--- src/rtl/multi_debounce.sv ---
// multi_debounce: CH-channel switch debouncer.
// Each channel is synchronised through two flops, then accepted as a new
// level only after it has differed from the current output for STABLE
// consecutive enabled cycles. Every accepted change produces a one-cycle
// rise or fall pulse, and any_evt is the OR of all pulses in that cycle.
`timescale 1ns/1ps

module multi_debounce #(
    parameter int CH     = 4,
    parameter int STABLE = 4,
    parameter bit INIT   = 1'b0
) (
    input  logic          clk,
    input  logic          rst,
    input  logic          en,
    input  logic [CH-1:0] sw,
    output logic [CH-1:0] out,
    output logic [CH-1:0] rise,
    output logic [CH-1:0] fall,
    output logic          any_evt
);

    // A single-cycle filter still needs a 1-bit counter so the vector is legal.
    localparam int            CW   = (STABLE > 1) ? $clog2(STABLE) : 1;
    localparam logic [CW-1:0] LAST = CW'(STABLE - 1);

    logic [CH-1:0]         s1;
    logic [CH-1:0]         s2;
    logic [CH-1:0][CW-1:0] cnt;
    logic [CH-1:0][CW-1:0] cnt_nxt;
    logic [CH-1:0]         out_nxt;
    logic [CH-1:0]         rise_nxt;
    logic [CH-1:0]         fall_nxt;

    // Per-channel acceptance rule; with en low everything holds and no pulse is produced.
    always_comb begin
        // NOTE: every signal gets a default before any branch, so no path
        // through this block can leave a value unassigned and infer a latch.
        cnt_nxt  = cnt;
        out_nxt  = out;
        rise_nxt = '0;
        fall_nxt = '0;
        if (en) begin
            for (int i = 0; i < CH; i++) begin
                if (s2[i] == out[i]) begin
                    cnt_nxt[i] = '0;
                end else if (cnt[i] == LAST) begin
                    cnt_nxt[i]  = '0;
                    out_nxt[i]  = s2[i];
                    rise_nxt[i] = s2[i];
                    fall_nxt[i] = ~s2[i];
                end else begin
                    cnt_nxt[i] = cnt[i] + CW'(1);
                end
            end
        end
    end

    // State update: synchronisers always run; reset overrides en and any partial count.
    always_ff @(posedge clk) begin
        // NOTE: non-blocking assignments here, so s2 samples the old s1 and
        // every register sees pre-edge values regardless of statement order.
        if (rst) begin
            s1      <= {CH{INIT}};
            s2      <= {CH{INIT}};
            cnt     <= '0;
            out     <= {CH{INIT}};
            rise    <= '0;
            fall    <= '0;
            any_evt <= 1'b0;
        end else begin
            s1      <= sw;
            s2      <= s1;
            cnt     <= cnt_nxt;
            out     <= out_nxt;
            rise    <= rise_nxt;
            fall    <= fall_nxt;
            any_evt <= |(rise_nxt | fall_nxt);
        end
    end

endmodule

--- config.mk ---
export PLATFORM = asap7
export DESIGN_NAME = multi_debounce
export DESIGN_NICKNAME = d
export VERILOG_FILES = /design/src/rtl/multi_debounce.sv
export SDC_FILE = /design/constraint.sdc
export NUM_CORES = 1
export LEC_CHECK = 0
export BUFFER_PORTS_ARGS = -buffer_cell BUFx2_ASAP7_75t_R
export CAP_MARGIN = 0
export CELL_PAD_IN_SITES_DETAIL_PLACEMENT = 1
export CELL_PAD_IN_SITES_GLOBAL_PLACEMENT = 1
export CORE_MARGIN = 0.5
export CORE_UTILIZATION = 25
export CORNER = TC
export DETAILED_ROUTE_END_ITERATION = 6
export GPL_ROUTABILITY_DRIVEN = 1
export HOLD_SLACK_MARGIN = 6.0
export MAX_ROUTING_LAYER = M5
export PLACE_DENSITY_LB_ADDON = 0.1
export SYNTH_ARGS = -nofsm -noshare
export SYNTH_HDL_FRONTEND = slang
export SYNTH_SLANG_ARGS = --single-unit
--- constraint.sdc ---
# times in ps, capacitances in fF
create_clock -name clk -period 310 [get_ports clk]
set_clock_uncertainty 5 [all_clocks]
set_input_delay 15.5 -clock clk [delete_from_list [all_inputs] [get_ports clk]]
set_output_delay 15.5 -clock clk [all_outputs]
set_load 1 [all_outputs]
==> key figures <==
Timing
  • Fmax: 4780 MHz
  • Pins Over Slew Limit: 0
  • Final setup TNS: 0 ps
  • Final WS setup: 101 ps
  • Minimum clock period: 209 ps
  • RSZ-0062 raised after global routing: no
  • Worst slew pin tran: 96.3 ps
  • Final hold violation count: 0
  • Slew margin rel.: 69.9%
  • Final worst-path cycle share: 67.5%
  • Hold_ws: 9.88 ps
  • Setup violators final: 0

Drt
  • M2 wire length: 110 um
  • Via Count: 1061
  • Number of vias per cell: 4.89
  • Detailed Route Iter0 Violations: 10
  • Wire length on M4: 17 um
  • ANT nets after route: 0
  • Final wirelength: 266 um
  • Wire per inst: 1.23 um
  • Drt pass-1 iters: 2
  • Drc violations: 0
  • Routed wl M3: 127 um

Layout
  • Footprint of the multi-input gates: 6.97 um2
  • Finished Cell Area: 21.3 um2
  • Layout Nets: 163
  • Reg area: 8.46 um2
  • N_diodes: 0
  • Share of cells above drive strength 1: 40.1%
  • # fillers: 375
  • P&R area growth vs syn: 26.3%

Die
  • Number of top-level pins: 20
  • Die W: 9.20 um
  • Die H: 9.20 um
  • Initial core utilization: 25.5%
  • Core area: 66.0 um2
  • Cell Rows: 30
  • Die Area: 84.7 um2

Global route
  • Number of global-route vias before repair: 1083
  • GRT busiest layer: M2
  • GR Util M2: 8.94%
  • GR Overflow Total: 0
  • Largest net degree at the start of global routing: 22
  • M4 usage: 2.34%
  • Grt M3 use: 8.20%
  • GRT Util Overall: 5.66%
  • First-pass GRT wire length: 459 um

Placed design
  • DP Area: 19.6 um2
  • PortBufs: 19
  • Final HPWL DP: 203 um
  • Pre-CTS setup slack: 97.7 ps
  • RD Place Congestion: 0.520

Clocking
  • Setup Buffers After CTS: 0
  • H-tree Lvls: 2
  • Worst-skew pair later-pin latency: 49 ps
  • TritonCTS Sinks: 29
  • CTS tree: done
  • Num CTS Buffers: 5
  • Post_cts resized: 0
  • Clock Pin Slew Worst Setup and Hold Paths: 28 ps
  • Clk root buf: BUFx2
  • Hold-fix buffers, CTS: 12
  • Clock Path Buffers: 2

Critical path
  • Crit path DAT: 241 ps
  • RR Endpoint: any_evt
  • WP data required: 342 ps
  • CP Capture Point: any_evt
  • Worst Reg2Reg Path Length in Cells: 4
  • Worst Setup SP: out[2]
  • Reg2Reg Launch Point: out[2]
  • Crit Path Class: reg -> reg
  • CP endpoint kind: flip-flop
  • Crit path cell chain: XNOR2x2 -> OR4x1 -> AND4x1 -> NOR2x1
  • Worst stage delay on the critical path: 74 ps
  • CP startpoint kind: flip-flop
  • Crit-path slowest cell: DFFHQNx1
  • CP Max Fanout: 5
  • R2r setup slk: 101 ps

Power
  • Sequential power share: 55.1%
  • Leak: 0.0183 uW
  • Pwr dens: 9700 nW/um2
  • Total internal power: 160 uW
  • Net Sw Power: 46.6 uW
  • Combinational Power Share: 6.3%
  • Switching part of the total: 22.6%
  • VDD IR-drop max: 1750 uV
  • Clock power share: 38.6%
  • Final Total Pwr: 206 uW

Status
  • Outcome: completed

Synth
  • Post-Syn Instances: 122
  • Post-synth cell types: 25
  • Mapped Nets: 129
  • Share of the yosys chip area belonging to registers: 50.3%
  • Cell taking the most area after synthesis: DFFHQNx1
  • Synth warnings: 1
  • Cell area after synthesis: 16.8 um2
  • Area contributors post-synth: DFFHQNx1 (50%), NOR2x1 (9.9%), INVx1 (5.7%)
  • Syn_area_per_cell: 0.138 um2
  • Yosys reg bits: 29
  • Yosys top cell area share: 50.3%

Min path
  • Worst Hold Class: in -> reg

Run
  • Max_cap viols: 0
-- cell type report --
cell class              count  area share [%]
flip-flops and latches     29            39.8
repair buffers             31            10.6
well taps                  60            8.23
clock buffers               8            3.77
multi-input cells          66            32.8
inverters                  23            4.80
-- sequential cells by signal (all words and copies together) (netlist names) --
name	cells
out	4
cnt	8
s1	4
s2	4
any_evt	1
rise	4
fall	4
-- worst max-delay path: cells and delay by family, from the launching register on --
| family | cells | cell delay (ps) |
|---|---|---|
| DFF | 1 | 74 |
| xor gates and xnor gates | 1 | 43 |
| and+or+nand+nor | 3 | 75 |
-- how the worst min path moves through the flow --
stage,cells after the start,to,startpoint
CTS,4,s1[1],sw[1]
global placement,2,s1[2],sw[2]
floorplan,1,s1[0],sw[0]
detailed placement,2,s1[2],sw[2]
global route,4,s1[0],sw[0]
finish,4,s1[1],sw[1]
-- per-stage QoR --
| stage | util [%] | std cells |
|---|---|---|
| 3_3_place_gp | 29.6 | 197 |
| 6_report | 32.2 | 217 |
| 5_1_grt | 32.2 | 217 |
| 2_1_floorplan | - | 122 |
| 4_1_cts | 32.2 | 217 |
| 3_5_place_dp | 29.6 | 197 |
-- Yosys cell counts --
cell,n
OR3x1,1
BUFx2,2
AO32x1,1
NAND2x1,1
XOR2x2,3
AO21x2,2
OA21x2,6
NAND3x1,2
OAI21x1,1
AND3x4,2
AND3x1,6
AND4x2,2
DFFHQNx1,29
XNOR2x1,1
OR4x1,2
AND4x1,6
INVx2,1
INVx1,22
NOR2x1,19
XNOR2x2,1
BUFx3,1
AND2x2,4
BUFx6f,1
AO21x1,3
OA211x2,3
-- power groups by stage --
stage | clock network [uW] | logic [uW] | registers [uW]
after floorplan | 0 | 9.14 | 118
after global placement | 0 | 10.4 | 118
after detailed placement | 0 | 10.5 | 118
after CTS | 81.6 | 13.1 | 114
after global routing | 84.6 | 13.8 | 114
final | 79.6 | 12.9 | 114
-- placed cells by master, fill, tap and decap left out, drive strengths merged --
cell type / instances
AND2: 4
AND3: 8
AND4: 8
AO21: 5
AO32: 1
BUF: 39
DFFHQN: 29
INV: 23
NAND2: 1
NAND3: 2
NOR2: 19
OA21: 6
OA211: 3
OAI21: 1
OR3: 1
OR4: 2
XNOR2: 2
XOR2: 3
-- metal layers --
layer,up-vias,share of wire [%]
M7,-,0
M6,0,0
M5,0,3.8
M4,16,6.4
M3,45,48
M2,543,41
M1,457,-
-- kinds of logic after synthesis --
| logic type | after synthesis | share of synthesized area [%] |
|---|---|---|
| compound gates | 16 | 9.88 |
| buf+inv | 27 | 8.32 |
| flops | 29 | 50.3 |
| xor+xnor | 5 | 4.85 |
| simple gates | 45 | 26.7 |
Power figures use the tool's default switching activity.
